===== config.mk =====
export PLATFORM = asap7
export DESIGN_NAME = word_transfer_unit
export DESIGN_NICKNAME = d
export VERILOG_FILES = /design/src/rtl/word_transfer_pkg.sv /design/src/rtl/word_byte_packer.sv /design/src/rtl/word_transfer_unit.sv
export SDC_FILE = /design/constraint.sdc
export NUM_CORES = 1
export LEC_CHECK = 0
export BUFFER_PORTS_ARGS = -buffer_cell BUFx2_ASAP7_75t_R
export CAP_MARGIN = 20
export CORE_MARGIN = 2
export CORE_UTILIZATION = 53
export CORNER = BC
export CTS_CLUSTER_DIAMETER = 10
export DETAILED_ROUTE_END_ITERATION = 8
export HOLD_SLACK_MARGIN = 12.0
export PLACE_DENSITY = 0.79
export SLEW_MARGIN = 30
export SYNTH_ARGS = -nofsm -noshare
export SYNTH_HDL_FRONTEND = slang
export SYNTH_HIERARCHICAL = 1
export SYNTH_MINIMUM_KEEP_SIZE = 0
export SYNTH_SLANG_ARGS = --single-unit

===== constraint.sdc =====
# times in ps, capacitances in fF
create_clock -name Clock -period 230 [get_ports Clock]
set_clock_uncertainty 10 [all_clocks]
set_input_delay 46 -clock Clock [delete_from_list [all_inputs] [get_ports Clock]]
set_output_delay 46 -clock Clock [all_outputs]
set_load 10 [all_outputs]

===== src/rtl/word_transfer_pkg.sv =====
// word_transfer_pkg: FSM state and operation/endianness encodings
// shared by the word transfer unit and its byte packer.
package word_transfer_pkg;

    typedef enum logic [1:0] {
        IDLE   = 2'd0,
        ACCESS = 2'd1,
        DRAIN  = 2'd2,
        DONE   = 2'd3
    } state_t;

    localparam logic OP_LOAD       = 1'b0;
    localparam logic OP_STORE      = 1'b1;
    localparam logic ENDIAN_LITTLE = 1'b0;
    localparam logic ENDIAN_BIG    = 1'b1;

endpackage


===== src/rtl/word_byte_packer.sv =====
// word_byte_packer: places loaded bytes into word lanes by endianness
// and fills lanes above the transfer length with zero or sign bits.
module word_byte_packer
    import word_transfer_pkg::*;
#(
    parameter  int DATA_W = 32,
    localparam int NB     = DATA_W / 8,
    localparam int CW     = $clog2(NB) + 1
) (
    input  logic [DATA_W-1:0] raw,
    input  logic [CW-1:0]     count,
    input  logic              endian,
    input  logic              sign_ext,
    output logic [DATA_W-1:0] word
);

    int         n;
    int         src;
    int         msb;
    logic [7:0] fill;

    // lane L takes byte L (little) or byte n-1-L (big); upper lanes get fill
    always_comb begin
        n    = (int'(count) > NB) ? NB : int'(count);
        msb  = (endian == ENDIAN_BIG || n == 0) ? 0 : n - 1;
        fill = (sign_ext && raw[8*msb+7]) ? 8'hFF : 8'h00;
        word = '0;
        src  = 0;
        for (int l = 0; l < NB; l++) begin
            if (l < n) begin
                src = (endian == ENDIAN_BIG) ? n - 1 - l : l;
                word[8*l +: 8] = raw[8*src +: 8];
            end else begin
                word[8*l +: 8] = fill;
            end
        end
    end

endmodule


===== src/rtl/word_transfer_unit.sv =====
// word_transfer_unit: byte-serial load/store of a word over an 8-bit memory.
// Define WORD_TRANSFER_SIGN_EXT_EN to enable sign extension of short loads.
module word_transfer_unit
    import word_transfer_pkg::*;
#(
    parameter  int DATA_W = 32,
    parameter  int ADDR_W = 16,
    localparam int NB     = DATA_W / 8,
    localparam int CW     = $clog2(NB) + 1
) (
    input  logic              Clock,
    input  logic              Reset,
    input  logic              Start,
    input  logic              Op,
    input  logic [CW-1:0]     NumBytes,
    input  logic              Endian,
    input  logic              Signed,
    input  logic [ADDR_W-1:0] BaseAddr,
    input  logic [DATA_W-1:0] WrData,
    output logic [ADDR_W-1:0] Mem_Address,
    output logic [7:0]        Mem_Data,
    output logic              Mem_WR,
    output logic              Mem_CS,
    input  logic [7:0]        MemOut,
    output logic [DATA_W-1:0] RdData,
    output logic              Busy,
    output logic              Done,
    output logic              Err
);

    state_t            state;
    logic              lat_op;
    logic              lat_endian;
    logic [CW-1:0]     lat_n;
    logic [CW-1:0]     cnt;
    logic [CW-1:0]     ridx;
    logic [DATA_W-1:0] lat_wdata;
    logic [DATA_W-1:0] cap;
    logic [DATA_W-1:0] raw;
    logic [DATA_W-1:0] packed_word;
    logic              pend;
    logic              ext;
    logic              bad;
    logic              last;

`ifdef WORD_TRANSFER_SIGN_EXT_EN
    logic lat_signed;
    assign ext = lat_signed;
`else
    logic unused_signed;
    assign unused_signed = Signed;
    assign ext = 1'b0;
`endif

    function automatic int sidx(input logic e, input logic [CW-1:0] n,
                                input int k);
        return (e == ENDIAN_BIG) ? int'(n) - 1 - k : k;
    endfunction

    function automatic logic [7:0] pick(input logic [DATA_W-1:0] w,
                                        input int idx);
        pick = 8'h00;
        if (idx >= 0 && idx < NB) pick = w[8*idx +: 8];
    endfunction

    assign bad  = (NumBytes == '0) || (int'(NumBytes) > NB);
    assign last = (cnt == lat_n - 1'b1);

    // merge the byte arriving this cycle into the captured bytes
    always_comb begin
        raw = cap;
        if (pend) raw[8*ridx +: 8] = MemOut;
    end

    word_byte_packer #(.DATA_W(DATA_W)) u_packer (
        .raw      (raw),
        .count    (lat_n),
        .endian   (lat_endian),
        .sign_ext (ext),
        .word     (packed_word)
    );

    // transfer sequencer with registered memory-side and status outputs
    always_ff @(posedge Clock) begin
        if (Reset) begin
            state       <= IDLE;
            RdData      <= '0;
            Busy        <= 1'b0;
            Done        <= 1'b0;
            Err         <= 1'b0;
            Mem_CS      <= 1'b1;
            Mem_WR      <= 1'b0;
            Mem_Address <= '0;
            Mem_Data    <= '0;
            cnt         <= '0;
            ridx        <= '0;
            pend        <= 1'b0;
            cap         <= '0;
            lat_op      <= OP_LOAD;
            lat_endian  <= ENDIAN_LITTLE;
            lat_n       <= '0;
            lat_wdata   <= '0;
`ifdef WORD_TRANSFER_SIGN_EXT_EN
            lat_signed  <= 1'b0;
`endif
        end else begin
            Done <= 1'b0;
            Err  <= 1'b0;
            pend <= (state == ACCESS) && (lat_op == OP_LOAD);
            ridx <= cnt;
            cap  <= raw;
            unique case (state)
                IDLE: begin
                    if (Start) begin
                        lat_op     <= Op;
                        lat_n      <= NumBytes;
                        lat_endian <= Endian;
                        lat_wdata  <= WrData;
`ifdef WORD_TRANSFER_SIGN_EXT_EN
                        lat_signed <= Signed;
`endif
                        cnt  <= '0;
                        Busy <= 1'b1;
                        if (bad) begin
                            state <= DONE;
                            Done  <= 1'b1;
                            Err   <= 1'b1;
                        end else begin
                            state       <= ACCESS;
                            Mem_CS      <= 1'b0;
                            Mem_WR      <= Op;
                            Mem_Address <= BaseAddr;
                            Mem_Data    <= (Op == OP_STORE) ?
                                pick(WrData, sidx(Endian, NumBytes, 0)) :
                                8'h00;
                        end
                    end
                end
                ACCESS: begin
                    if (last) begin
                        Mem_CS      <= 1'b1;
                        Mem_WR      <= 1'b0;
                        Mem_Address <= '0;
                        Mem_Data    <= '0;
                        if (lat_op == OP_STORE) begin
                            state <= DONE;
                            Done  <= 1'b1;
                        end else begin
                            state <= DRAIN;
                        end
                    end else begin
                        cnt         <= cnt + 1'b1;
                        Mem_Address <= Mem_Address + 1'b1;
                        Mem_Data    <= (lat_op == OP_STORE) ?
                            pick(lat_wdata,
                                 sidx(lat_endian, lat_n, int'(cnt) + 1)) :
                            8'h00;
                    end
                end
                DRAIN: begin
                    state  <= DONE;
                    Done   <= 1'b1;
                    RdData <= packed_word;
                end
                DONE: begin
                    state <= IDLE;
                    Busy  <= 1'b0;
                end
            endcase
        end
    end

endmodule

After elaboration in Yosys (flattened, before gate mapping)
Index checks and enable logic that the tools add are counted.

word-level totals
  bits in registers = 139
  bits in latches = 0
  bits in writable memories = 0
  memory bits (read-only) = 0
  bits of input ports = 65
  output and inout port bits = 61
  word-level logic and storage cells = 120
  memories = 0

operators by class
  $add $sub $neg = 12
  multiply operators = 0
  div/mod/pow operators = 0
  magnitude comparators = 10
  eq/ne operators = 8
  shifts and indexed selects = 8
  mux-type cells = 48
  bitwise logic cells = 2
  reductions and logical operators = 15

operators by type and width
  operator                                                            number
  variable part select 32 x 32 -> 8 bit                               6
  two-way mux 29 bit                                                  4
  two-way mux 32 bit                                                  3
  two-way mux 8 bit                                                   11
  greater-or-equal comparator 32 x 1 -> 1 bit, second input constant  2
  less-than comparator 3 x 32 -> 1 bit, first input constant          2
  less-than comparator 32 x 4 -> 1 bit, second input constant         2
  subtractor 29 x 2 -> 29 bit, second input constant                  2
  subtractor 29 x 3 -> 29 bit, second input constant                  2
  two-way mux 16 bit                                                  3
  negator 6 -> 34 bit                                                 1
  variable shift 8 x 34 -> 32 bit, first input constant               1
  variable part select 8 x 34 -> 32 bit                               1
  bitwise mux 32 bit                                                  1
  less-than comparator 1 x 32 -> 1 bit, first input constant          1
  less-than comparator 2 x 32 -> 1 bit, first input constant          1
  case mux 16 bit (2 select lines)                                    1
  adder 16 x 1 -> 16 bit, second input constant                       1
  case mux 8 bit (2 select lines)                                     1
  two-way mux 1 bit                                                   12
  two-way mux 3 bit                                                   3
  != test 2 bit, second input constant                                4
  case mux 2 bit (4 select lines)                                     1
  subtractor 3 x 1 -> 4 bit, second input constant                    2
  22 further kinds                                                    35

Logic depth before layout (Yosys ltp)
Gate-level depths: netlist of the first run.

  depth in word-level cells = 9
  depth in mapped cells = 12
  depth with buffers taken out = 9

Hierarchy
Netlist of the first run, hierarchy kept.

by module, submodules not included
  module              instances  cells each  area an instance (um2)
  word_transfer_unit  1          791         101.754
  word_byte_packer    1          191         20.120

Least setup slack after synthesis of the first run
Ideal clock, no wire load.

  kind = register to register
  start point = register ridx[1]
  end point = register RdData[31]
  library setup time = 15.2 ps
  data arrival time = 233.0 ps
  slack = -28.2 ps
  stages on the path, launching flop included = 12
  cell sequence = DFFHQNx1 -> INVx1 -> OR4x1 -> BUFx2 -> BUFx2 -> NAND2x1 -> OA21x2 -> AND2x2 -> AO21x1 -> AND2x2 -> AO31x2 -> OA211x2

on the way
  word-level cells in the longest chain between the ends = 6
  elaborated cells on any way between the ends = 7
  those cells by class = 1 x add/sub; 3 x shift; 3 x mux

RTL lines
  what                                                                                      RTL line                   RTL
  start: declaration                                                                        word_transfer_unit.sv:36   logic [CW-1:0] ridx;
  start signal: assignment                                                                  word_transfer_unit.sv:110  ridx <= cnt;
  negator 6 -> 34 bit *                                                                     word_transfer_unit.sv:72   if (pend) raw[8*ridx +: 8] = MemOut;
  variable part select 8 x 34 -> 32 bit or variable shift 8 x 34 -> 32 bit (tied branches)  word_transfer_unit.sv:72
  bitwise mux 32 bit *                                                                      word_transfer_unit.sv:72
  two-way mux 32 bit *                                                                      word_transfer_unit.sv:72
  named net raw[7]                                                                          word_transfer_unit.sv:39   logic [DATA_W-1:0] raw;
  variable part select 32 x 32 -> 8 bit *                                                   word_byte_packer.sv:32     word[8*l +: 8] = raw[8*src +: 8];
  two-way mux 8 bit *                                                                       word_byte_packer.sv:30     if (l < n) begin
  named net packed_word[31]                                                                 word_transfer_unit.sv:40   logic [DATA_W-1:0] packed_word;
  end signal: assignment                                                                    word_transfer_unit.sv:163  RdData <= packed_word;
  end: declaration                                                                          word_transfer_unit.sv:25   output logic [DATA_W-1:0] RdData,

The timed path passes the listed nets; every way through them passes the cells marked *.
A chain may end at the register's enable or synchronous reset.

Worst setup path in the final report of the first run
  start point = register ridx[0]
  end point = register RdData[31]

The elaborated chain is that of the path after synthesis.

==> results.md, run 1 <==
* TritonRoute pass-1 iters at 4
* Die X at between 15 and 20 um
* Lkg Pwr at around 0.11 uW
* DR WL/cell at between 2 and 2.5 um
* Worst min-delay path class: primary input to register
* Clock transition at path regs at about 14 ps
* Initial core utilization at 0.545
* Largest family of logic cells by synthesized area: compound AO/OA/AOI/OAI gates
* Fmax at approximately 4200 MHz
* Largest net degree at the start of global routing at 70
* Total Power at between 3000 and 4000 uW
* Vias per cell at roughly 7.6
* Clk buf depth at 2
* CTS Root Cell: BUFx4
* Grt M3 use at 0.173
* Fin crit period at about 240 ps
* Final hold viol count at 0
* CP Data Required Time at between 200 and 300 ps
* RSZ-0062 raised after global routing: yes
* Worst Setup Start Kind: register
* Max-cap violations at 0
* Final instance area at between 150 and 200 um^2
* Xor/xnor cell area share of the yosys netlist at 0.00550
* CTS Buf Count at 17
* DRC viols at 0
* Most frequent cells in the layout: 222 x BUFx2, 138 x DFFHQNx1, 89 x OA211x2, 88 x INVx1, 84 x NAND2x1
* Nets at about 1300
* Synth unique cells at 46
* Yosys warnings at 33
* Failing checks: setup timing
* Row count at 55
* Crit path kind: register to register
* FFs w/ async S/R, synth at 0
* Synthesis-to-finish area growth at 23.3%
* Synthesis-stage register bit count at around 140
* Fin Setup TNS at -35.1 ps
* VDD IR max at 7270 uV
* Die Area at roughly 370 um^2
* Outcome: finished, violations left
* # IOs at around 130
* Pwr dens at 22700 mW/mm^2
* GRT overflow at 0
* Post-synthesis simple-gate area fraction at 0.245
* Leading cell type in the layout, fill and taps excluded: BUFx2
* Top_reg_cell synth: DFFHQNx1
* Setup violations, final at 12
* Compound-Gate Fraction of Synth Area at 0.324
* Die height at ~19 um
* Clk sinks at ~140
* CTS tree: built
* Synth Cell Area at ~120 um^2
* Fraction of layout cells with a size suffix above 1 at 0.511
* First-pass GRT wire length at about 4700 um
* Syn Nets at 1047
* Later-pin clock latency in the skew report at around 62 ps
* Sequential area share after synthesis at 0.333
* Top Usage Layer GRT: M2
* Period utilization at 1.03
* Adder-cell share of the synthesized area at 0
* CTS HTree Levels at 4
* Critical path arrival at 280 ps
* Crit path capture type: register
* Dpl hpwl at 2150 um
* Worst Tran Pin Value at approximately 140 ps
* Port bufs at between 100 and 150
* Synth Area per Inst at 0.124 um^2
* Gate Count Post-Synth at just under 1000
* Vias post-DR at between 10000 and 15000
* Final hold slack at roughly 14 ps
* Core area at 224 um^2
* Placed cell area at approximately 140 um^2
* Max-Slew Margin vs Limit at 0.576
* GPL Wtd Cong at just under 0.6
* GRT M4 Usage at 0.0279
* WL final at 3040 um
* Remaining antenna violation count after routing at 0
* Ant. Diodes at 0
* Final-report max-slew violation count at 0
* DR iter-0 viols at 357
* CP Max Fanout at 8
* Grt M2 use at 0.246
* All-Layer GR Usage at 0.0967
* Final worst setup slack at -7.73 ps
* Vias in the first global route at 9060
worst max-delay path, cell delays in order (launching register included):
cell and delay, ps:
DFFHQNx1 40, INVx1 10, OR4x1 32, BUFx6f 19
NAND2x2 8, OA21x2 25, AND2x2 18, AO21x1 12
AND2x2 15, AO31x2 17, OA211x2 19
routing by layer:
metal | routed length [um] | share of wire | up-vias
M1 | - | - | 3977
M2 | 1200 | 0.39 | 5456
M3 | 1350 | 0.44 | 788
M4 | 405 | 0.13 | 78
M5 | 90 | 0.030 | 0
M6 | 0 | 0 | 0
M7 | 0 | 0 | -
logic make-up (layout without fill, tap and decap cells):
logic type | after synthesis | in the layout
compound gates | 337 | 337
xor+xnor | 4 | 4
buf+inv | 177 | 434
flops | 139 | 139
other cells | 1 | 1
simple gates | 324 | 324
timing repair:
| item | CTS | global route |
|---|---|---|
| hold buffers | 94 | 2 |
| setup buffers | 5 | 4 |
| setup endpoints to repair | 13 | 33 |
| endpoints found under the hold margin | 80 | 2 |
| pin swaps | 1 | 6 |
| cloned | 0 | 2 |
| gates resized for setup | 1 | 8 |
cell usage after synthesis, types with 3 or more instances:
cell type	count	area share
OR2x2	36	0.026
OAI22x1	8	0.0096
NAND2x1	88	0.063
OR3x4	3	0.0032
OR4x1	12	0.010
BUFx6f	7	0.0084
OAI21x1	10	0.0096
AOI21x1	22	0.021
AND3x1	42	0.030
BUFx4f	5	0.0048
INVx1	89	0.032
OR3x1	26	0.019
AND5x1	3	0.0029
AO221x1	28	0.033
NOR2x1	12	0.0086
AO32x1	23	0.022
BUFx2	62	0.037
BUFx3	8	0.0057
OA211x2	89	0.085
DFFHQNx1	139	0.33
AO22x1	3	0.0032
AND4x1	21	0.018
OA21x2	49	0.041
AO21x1	82	0.059
AO31x2	17	0.033
AND2x2	69	0.050
metrics by stage:
stage	util	cells	setup WS [ps]
global placement	0.605	1210	-5.78
global route	0.672	1349	-11.6
CTS	0.668	1341	-3.73
finish	0.672	1349	-7.73
detailed placement	0.605	1210	-8.70
floorplan	-	982	-9.76
final cells by class:
class | count | area [um^2]
Inverter | 94 | 4.27
Sequential cell | 139 | 40.5
Tap cell | 110 | 3.21
Clock buffer | 26 | 6.09
Clock inverter | 6 | 0.612
Multi-Input combinational cell | 665 | 70.3
Tie cell | 1 | 0.0437
Fill cell | 1064 | 73.5
Timing Repair Buffer | 308 | 25.2
report_power, final:
part / internal (uW) / switching, uW / total (uW) / leakage (uW)
Sequential: 1040 / 49.0 / 1090 / 0.0227
Combinational: 505 / 635 / 1140 / 0.0766
Clock: 774 / 411 / 1180 / 0.00643
path summary, 6_finish.rpt:
check	slack, ps	from	to	depth (start not counted)
max reg2reg	-8	ridx[0]$_SDFF_PP0_	RdData[31]$_SDFFE_PP0P_	10
min	14	BaseAddr[1]	Mem_Address[1]$_SDFFE_PP0P_	4
max	-8	ridx[0]$_SDFF_PP0_	RdData[31]$_SDFFE_PP0P_	10
min reg2reg	40	cnt[1]$_SDFFE_PP0P_	ridx[1]$_SDFF_PP0_	1
flip-flops by register name (all words and copies together) (netlist names), 2 cells and up:
register     cells
RdData          32
cap             32
lat_n            3
ridx             3
Mem_Address     16
Mem_Data         8
cnt              3
lat_wdata       32
state            2
Power figures use the tool's default switching activity.
==> inputs of run 2 (changes only) <==
ABC_AREA = 1   (was unset)
CORE_UTILIZATION = 54   (was 53)
GPL_ROUTABILITY_DRIVEN = 0   (was unset)
==> run 2 against run 1 <==
  * The flow still finishes with violations (setup timing)
  * Global-route usage is 0.30 points lower
  * Non-clock buffer count is 53 higher
  * Clock power hardly changed
==> results.md, run 2 <==
* Outcome: finished, violations left
* M2 WL at 1040 um (-14%)
* CTS Root Cell: BUFx4
* Syn Nets at 1173 (+12%)
* First-pass GRT wire length at 4760 um (+1.3%)
* Fmax at 4290 MHz (+1.9%)
* Max-cap violations at 0 (unchanged)
* Critical path arrival at 282 ps (+2 ps)
* R2R Path Start: pend$_SDFF_PP0_
* Post-synth top area share at 0.310 (-0.0225)
* Die height at 19.6 um (+2.1%)
* Lkg Pwr at 0.109 uW (+3.1%)
* Worst Hold End: lat_n[2]$_SDFFE_PP0P_
* Largest net degree at the start of global routing at 43 (-39%)
* Final worst setup slack at -3.21 ps (+4.52 ps)
* Synthesis-to-finish area growth at 25.8%
* Synth cell count leaders: 162 x NAND2x1, 139 x DFFHQNx1, 130 x INVx1
* DRC viols at 0 (unchanged)
* Worst-path cell chain: INVx1 -> AND2x2 -> AND3x2 -> BUFx6f -> NOR2x1 -> AO21x2 -> AND2x2 -> AOI21x1 -> NAND2x1 -> NAND2x1 -> OAI21x1 -> OA211x2
* Port bufs at 124 (unchanged)
* Critical path's slowest cell: DFFHQNx1
* Vias post-DR at 10500 (+1.5%)
* Fin Setup TNS at -11.7 ps (+23.5 ps)
* M4 WL post-DR at 270 um (-33%)
* Ant. Diodes at 0 (unchanged)
* Vias in the first global route at 9811 (+8.3%)
* Final core utilization at 0.690 (+0.0180)
* Count leader, synth: NAND2x1
* Core area at 239 um^2 (+6.6%)
* Max-Slew Margin vs Limit at 0.207 (-0.369)
* Final hold viol count at 0 (unchanged)
* Crit path kind: register to register
* CTS tree: built
* Final-report max-slew violation count at 0 (unchanged)
* Later-pin clock latency in the skew report at 63 ps (about the same)
* Crit path largest cell delay at 34 ps (-6 ps)
* DP Worst Slack at -8.34 ps (+0.360 ps)
* Largest area contributor in the netlist: DFFHQNx1
* Dpl cells at 1349 (+11%)
* TritonRoute pass-1 iters at 4 (unchanged)
* FFs w/ async S/R, synth at 0 (unchanged)
* GRT overflow at 0 (unchanged)
* Initial core utilization at 0.548 (+0.00334)
* Failing checks: setup timing
* Gate Count Post-Synth at 1108 (+13%)
* Synth unique cells at 34 (-26%)
* Yosys warnings at 33 (unchanged)
* Synthesis-stage register bit count at 139 (unchanged)
* Clk buf depth at 2 (unchanged)
* CTS HTree Levels at 4 (unchanged)
* Fin crit period at 233 ps (-4.52 ps)
* Row count at 57 (+3.6%)
* Crit path capture type: register
* Worst reg2reg path endpoint: RdData[6]$_SDFFE_PP0P_
* Die Area at 383 um^2 (+4.2%)
* Vias per cell at 6.77 (-11%)
* VDD IR max at 10800 uV (+49%)
* Top cells by area, synth: DFFHQNx1 31%, NAND2x1 11%, OAI21x1 9.8%
* M3 WL at 1660 um (+23%)
* Pwr dens at 25300 mW/mm^2 (+11%)
* CTS Buf Count at 17 (unchanged)
* WL final at 3080 um (+1.2%)
* Dpl hpwl at 2150 um (about the same)
* R2r setup slk at -3 ps (+5 ps)
* Synth Cell Area at 131 um^2 (+7.3%)
* Worst R2R Path Depth at 12 (+2)
* Sequential area share after synthesis at 0.310 (-0.0225)
* Clk sinks at 139 (unchanged)
* Setup violations, final at 12 (unchanged)
* CP Data Required Time at 279 ps (+7 ps)
* Die X at 19.6 um (+2.1%)
* # IOs at 126 (unchanged)
* Fillers at 1196 (+12%)
* Fraction of layout cells with a size suffix above 1 at 0.452 (-0.0591)
* DR WL/cell at 1.99 um (-12%)
* Leading cell type in the layout, fill and taps excluded: BUFx2
* Remaining antenna violation count after routing at 0 (unchanged)
* All-Layer GR Usage at 0.0937 (-0.00303)
* Worst min-delay path class: primary input to register
* DR iter-0 viols at 224 (-37%)
* Worst Tran Pin Value at 254 ps (+118 ps)
* Hold path startpoint: NumBytes[2]
* Top Registers: RdData: 32 flops, cap: 32 flops, lat_wdata: 32 flops
* Period utilization at 1.01 (-0.0197)
* Nets at 1483 (+15%)
* Top_reg_cell synth: DFFHQNx1
* CP Max Fanout at 8 (unchanged)
* WHS Path Cells at 4 (unchanged)
* Most frequent cells in the layout: 275 x BUFx2, 160 x NAND2x1, 139 x DFFHQNx1, 126 x INVx1, 110 x OAI21x1
* Synth Area per Inst at 0.118 um^2 (-4.9%)
* Worst Setup Start Kind: register
* RSZ-0062 raised after global routing: yes
* Clock transition at path regs at 12 ps (-2 ps)
* Non-filler cells in the finished layout at 1544 (+14%)
-- run 2: what timing repair did --
item / CTS / global route
setup buffers: 3 / 8
hold endpoints to repair: 73 / 26
resized for setup: 5 / 15
pin swaps: 7 / 22
endpoints found under the setup margin: 5 / 27
hold buffers: 124 / 25
cloned: 1 / 4
-- run 2: through the flow --
step,cell area [um^2],hold slack (ps),total power [uW]
2_1_floorplan,131,26.5,2650
3_3_place_gp,145,28.3,2910
3_5_place_dp,145,28.6,2930
4_1_cts,161,12.0,4140
5_1_grt,164,12.5,4270
6_report,164,14.9,4170
-- run 2: cell type report --
| type | count | area (um^2) | share of cell area |
|---|---|---|---|
| Inverter | 142 | 6.52 | 0.0396 |
| Clock buffer | 27 | 6.17 | 0.0375 |
| Multi-Input combinational cell | 756 | 78.2 | 0.475 |
| Timing Repair Buffer | 361 | 29.4 | 0.179 |
| Sequential cell | 139 | 40.5 | 0.246 |
| Tie cell | 1 | 0.0437 | 0.000266 |
| Tap cell | 114 | 3.32 | 0.0202 |
| Clock inverter | 4 | 0.321 | 0.00195 |
-- run 2: worst max-delay path, delay by kind of cell, from the launching register on --
kind,cells,cell delay [ps]
AND/OR/NAND/NOR,6,89
AO/OA/AOI/OAI,4,66
buffers and inverters,2,26
flip-flops,1,34
-- run 2: worst max path at each step --
stage,from,end,slack [ps],depth (start not counted)
2_1_floorplan,pend$_SDFF_PP0_,RdData[6]$_SDFFE_PP0P_,-5,14
3_3_place_gp,pend$_SDFF_PP0_,RdData[5]$_SDFFE_PP0P_,-6,13
3_5_place_dp,pend$_SDFF_PP0_,RdData[1]$_SDFFE_PP0P_,-8,13
4_1_cts,pend$_SDFF_PP0_,RdData[1]$_SDFFE_PP0P_,0.1,12
5_1_grt,lat_n[0]$_SDFFE_PP0P_,RdData[4]$_SDFFE_PP0P_,-7,11
6_report,pend$_SDFF_PP0_,RdData[6]$_SDFFE_PP0P_,-3,12
-- run 2: cells by family after synthesis --
group	after synthesis	share of synthesized area
compound gates	407	0.339
simple gates	337	0.240
buf+inv	212	0.0957
flops	139	0.310
xor+xnor	12	0.0147
other cells	1	0.000335
-- run 2: report_power, final --
| group | switching (uW) | leakage, uW | internal, uW | total, uW |
|---|---|---|---|---|
| combinational | 1100 | 0.0801 | 694 | 1800 |
| clock | 394 | 0.00621 | 769 | 1160 |
| sequential | 87.8 | 0.0226 | 1120 | 1210 |
| total | 1580 | 0.109 | 2580 | 4170 |
-- run 2: layer usage --
| layer | track usage | share of wire | vias up |
|---|---|---|---|
| M7 | 0 | 0 | - |
| M6 | 0 | 0 | 0 |
| M5 | 0.0232 | 0.035 | 0 |
| M4 | 0.0278 | 0.088 | 92 |
| M3 | 0.210 | 0.54 | 552 |
| M2 | 0.189 | 0.34 | 5571 |
| M1 | - | - | 4237 |
==> inputs of run 3 (changes only) <==
CORE_UTILIZATION = 44   (was 54)
CTS_BUF_LIST = BUFx8_ASAP7_75t_R   (was unset)
PLACE_DENSITY = 0.67   (was 0.79)
==> run 3 against run 2 <==
  * The run still ends with setup timing unresolved
  * Die area up 18%
  * Largest power group unchanged
  * Combinational power is 3% lower
  * Critical path type unchanged
  * First-iteration DRC count decreased by 11%
==> results.md, run 3 (synthesis results as in run 2) <==
* DR iter-0 viols at 199 (-11%)
* Initial core utilization at 0.448 (-0.101)
* Critical path arrival at 274 ps (-8 ps)
* Grt M2 use at 0.168 (-0.0210)
* Outcome: finished, violations left
* Ant. Diodes at 0 (unchanged)
* Worst Tran Pin Value at 257 ps (+3.32 ps)
* Fmax at 4220 MHz (-1.7%)
* Non-filler cells in the finished layout at 1478 (-4.3%)
* DR WL/cell at 2.03 um (+1.9%)
* Placed cell area at 146 um^2 (+0.40%)
* Lkg Pwr at 0.103 uW (-5.1%)
* Combinational share of power at 0.455 (+0.024)
* Final-report max-slew violation count at 0 (unchanged)
* Core area at 292 um^2 (+22%)
* Max-Slew Margin vs Limit at 0.197 (-0.0104)
* Clk buf depth at 2 (unchanged)
* All-Layer GR Usage at 0.0797 (-0.0140)
* Clock share of power at 0.227 (-0.052)
* Grt M3 use at 0.170 (-0.0401)
* CTS tree: built
* FF/Latch Area at 40.5 um^2 (about the same)
* Largest net degree at the start of global routing at 54 (+26%)
* Setup violations, final at 14 (+2)
* VDD IR max at 6660 uV (-38%)
* Die X at 21.2 um (+8.6%)
* Final hold viol count at 0 (unchanged)
* Port bufs at 124 (unchanged)
* Worst min-delay path class: primary input to register
* Fin crit period at 237 ps (+3.92 ps)
* Top Registers: RdData: 32 flops, cap: 32 flops, lat_wdata: 32 flops
* Die height at 21.2 um (+8.6%)
* GRT M4 Usage at 0.0301 (+0.00231)
* Fraction of layout cells with a size suffix above 1 at 0.422 (-0.0294)
* Fillers at 1476 (+23%)
* CTS Buf Count at 17 (unchanged)
* Final worst setup slack at -7.13 ps (-3.92 ps)
* RSZ-0062 raised after global routing: yes
* Vias in the first global route at 9277 (-5.4%)
* Row count at 63 (+11%)
* TritonRoute pass-1 iters at 4 (unchanged)
* Dpl hpwl at 2250 um (+4.7%)
* DRC viols at 0 (unchanged)
* Top Usage Layer GRT: M3
* Crit path kind: register to register
* Sequential power share at 0.318 (+0.028)
* First-pass GRT wire length at 4720 um (-0.95%)
* GRT overflow at 0 (unchanged)
* Later-pin clock latency in the skew report at 50 ps (-13 ps)
* Worst Setup Start Kind: register
* Clock transition at path regs at 17 ps (+5 ps)
* Vias post-DR at 9949 (-4.8%)
* Switch share at 0.430 (+0.0495)
* Remaining antenna violation count after routing at 0 (unchanged)
* CP Data Required Time at 267 ps (-12 ps)
* Leading cell type in the layout, fill and taps excluded: BUFx2
* Clk sinks at 139 (unchanged)
* # IOs at 126 (unchanged)
* Final instance area at 159 um^2 (-3.4%)
* Max-cap violations at 0 (unchanged)
* Period utilization at 1.03 (+0.0171)
* Crit path capture type: register
* Vias per cell at 6.73 (-0.56%)
* Dpl cells at 1363 (+1.0%)
* WL final at 3000 um (-2.4%)
* Multi-input gate area at 78.1 um^2 (about the same)
* Die Area at 451 um^2 (+18%)
* Cell-internal power at 2180 uW (-16%)
* Most frequent cells in the layout: 196 x BUFx2, 160 x NAND2x1, 138 x DFFHQNx1, 123 x INVx1, 110 x OAI21x1
* Synthesis-to-finish area growth at 21.5%
* CP Max Fanout at 7 (-1)
* Nets at 1404 (-5.3%)
* CTS HTree Levels at 4 (unchanged)
* Switching power at 1640 uW (+3.5%)
* CTS Root Cell: BUFx8
* Pwr dens at 24000 mW/mm^2 (-5.2%)
* Failing checks: setup timing
[run 3: through the flow]
step	hold slack [ps]	TNS, ps	util	worst slack (ps)	total power (uW)
after CTS	12.0	-33.7	0.538	-6.62	3810
after floorplan	26.5	-36.9	-	-4.72	2650
after global routing	12.0	-177	0.544	-14.3	3930
final	13.0	-61.6	0.544	-7.13	3820
after detailed placement	28.6	-95.6	0.499	-15.4	2930
after global placement	28.2	-77.6	0.499	-12.6	2920
[run 3: cell type report]
cell class | instances | share of cell area
Multi-Input combinational cell | 756 | 0.492
Sequential cell | 139 | 0.255
Timing Repair Buffer | 282 | 0.149
Inverter | 142 | 0.0414
Tap cell | 126 | 0.0231
Clock inverter | 15 | 0.0204
Clock buffer | 17 | 0.0187
Tie cell | 1 | 0.000275
[run 3: final timing paths]
path	from	endpoint	slack, ps	cells after the start
worst min register to register	lat_wdata[27]$_SDFFE_PP0P_	lat_wdata[27]$_SDFFE_PP0P_	29	1
worst max register to register	pend$_SDFF_PP0_	RdData[2]$_SDFFE_PP0P_	-7	13
worst min-delay path	BaseAddr[14]	Mem_Address[14]$_SDFFE_PP0P_	13	4
worst max-delay path	pend$_SDFF_PP0_	RdData[2]$_SDFFE_PP0P_	-7	13
[run 3: power groups by stage]
stage	clock network (uW)	logic, uW	registers [uW]
5_1_grt	901	1810	1220
2_1_floorplan	0	1420	1230
4_1_cts	872	1720	1210
3_5_place_dp	0	1690	1240
6_report	866	1740	1210
3_3_place_gp	0	1680	1240
[run 3: critical path, cell delays in order, from the launching register on]
cell	delay (ps)
DFFHQNx1	35
INVx1	10
AND2x2	17
AND3x4	22
BUFx12f	14
BUFx3	14
NOR2x1	6
AO21x1	19
AND2x2	16
AOI21x1	13
NAND2x1	9
NAND2x1	11
OAI21x1	9
OA211x2	23
[run 3: what timing repair did]
action	4_1_cts	5_1_grt
setup buffers	3	7
gates resized for setup	14	9
cloned	1	0
hold endpoints to repair	48	7
pin swaps	11	13
setup endpoints to repair	7	36
hold buffers	65	7
[run 3: metal layers]
| layer | share of wire | routed length (um) | vias up |
|---|---|---|---|
| M7 | 0 | 0 | - |
| M5 | 0.019 | 57 | 0 |
| M1 | - | - | 4080 |
| M4 | 0.089 | 268 | 67 |
| M6 | 0 | 0 | 0 |
| M3 | 0.52 | 1560 | 454 |
| M2 | 0.37 | 1120 | 5348 |
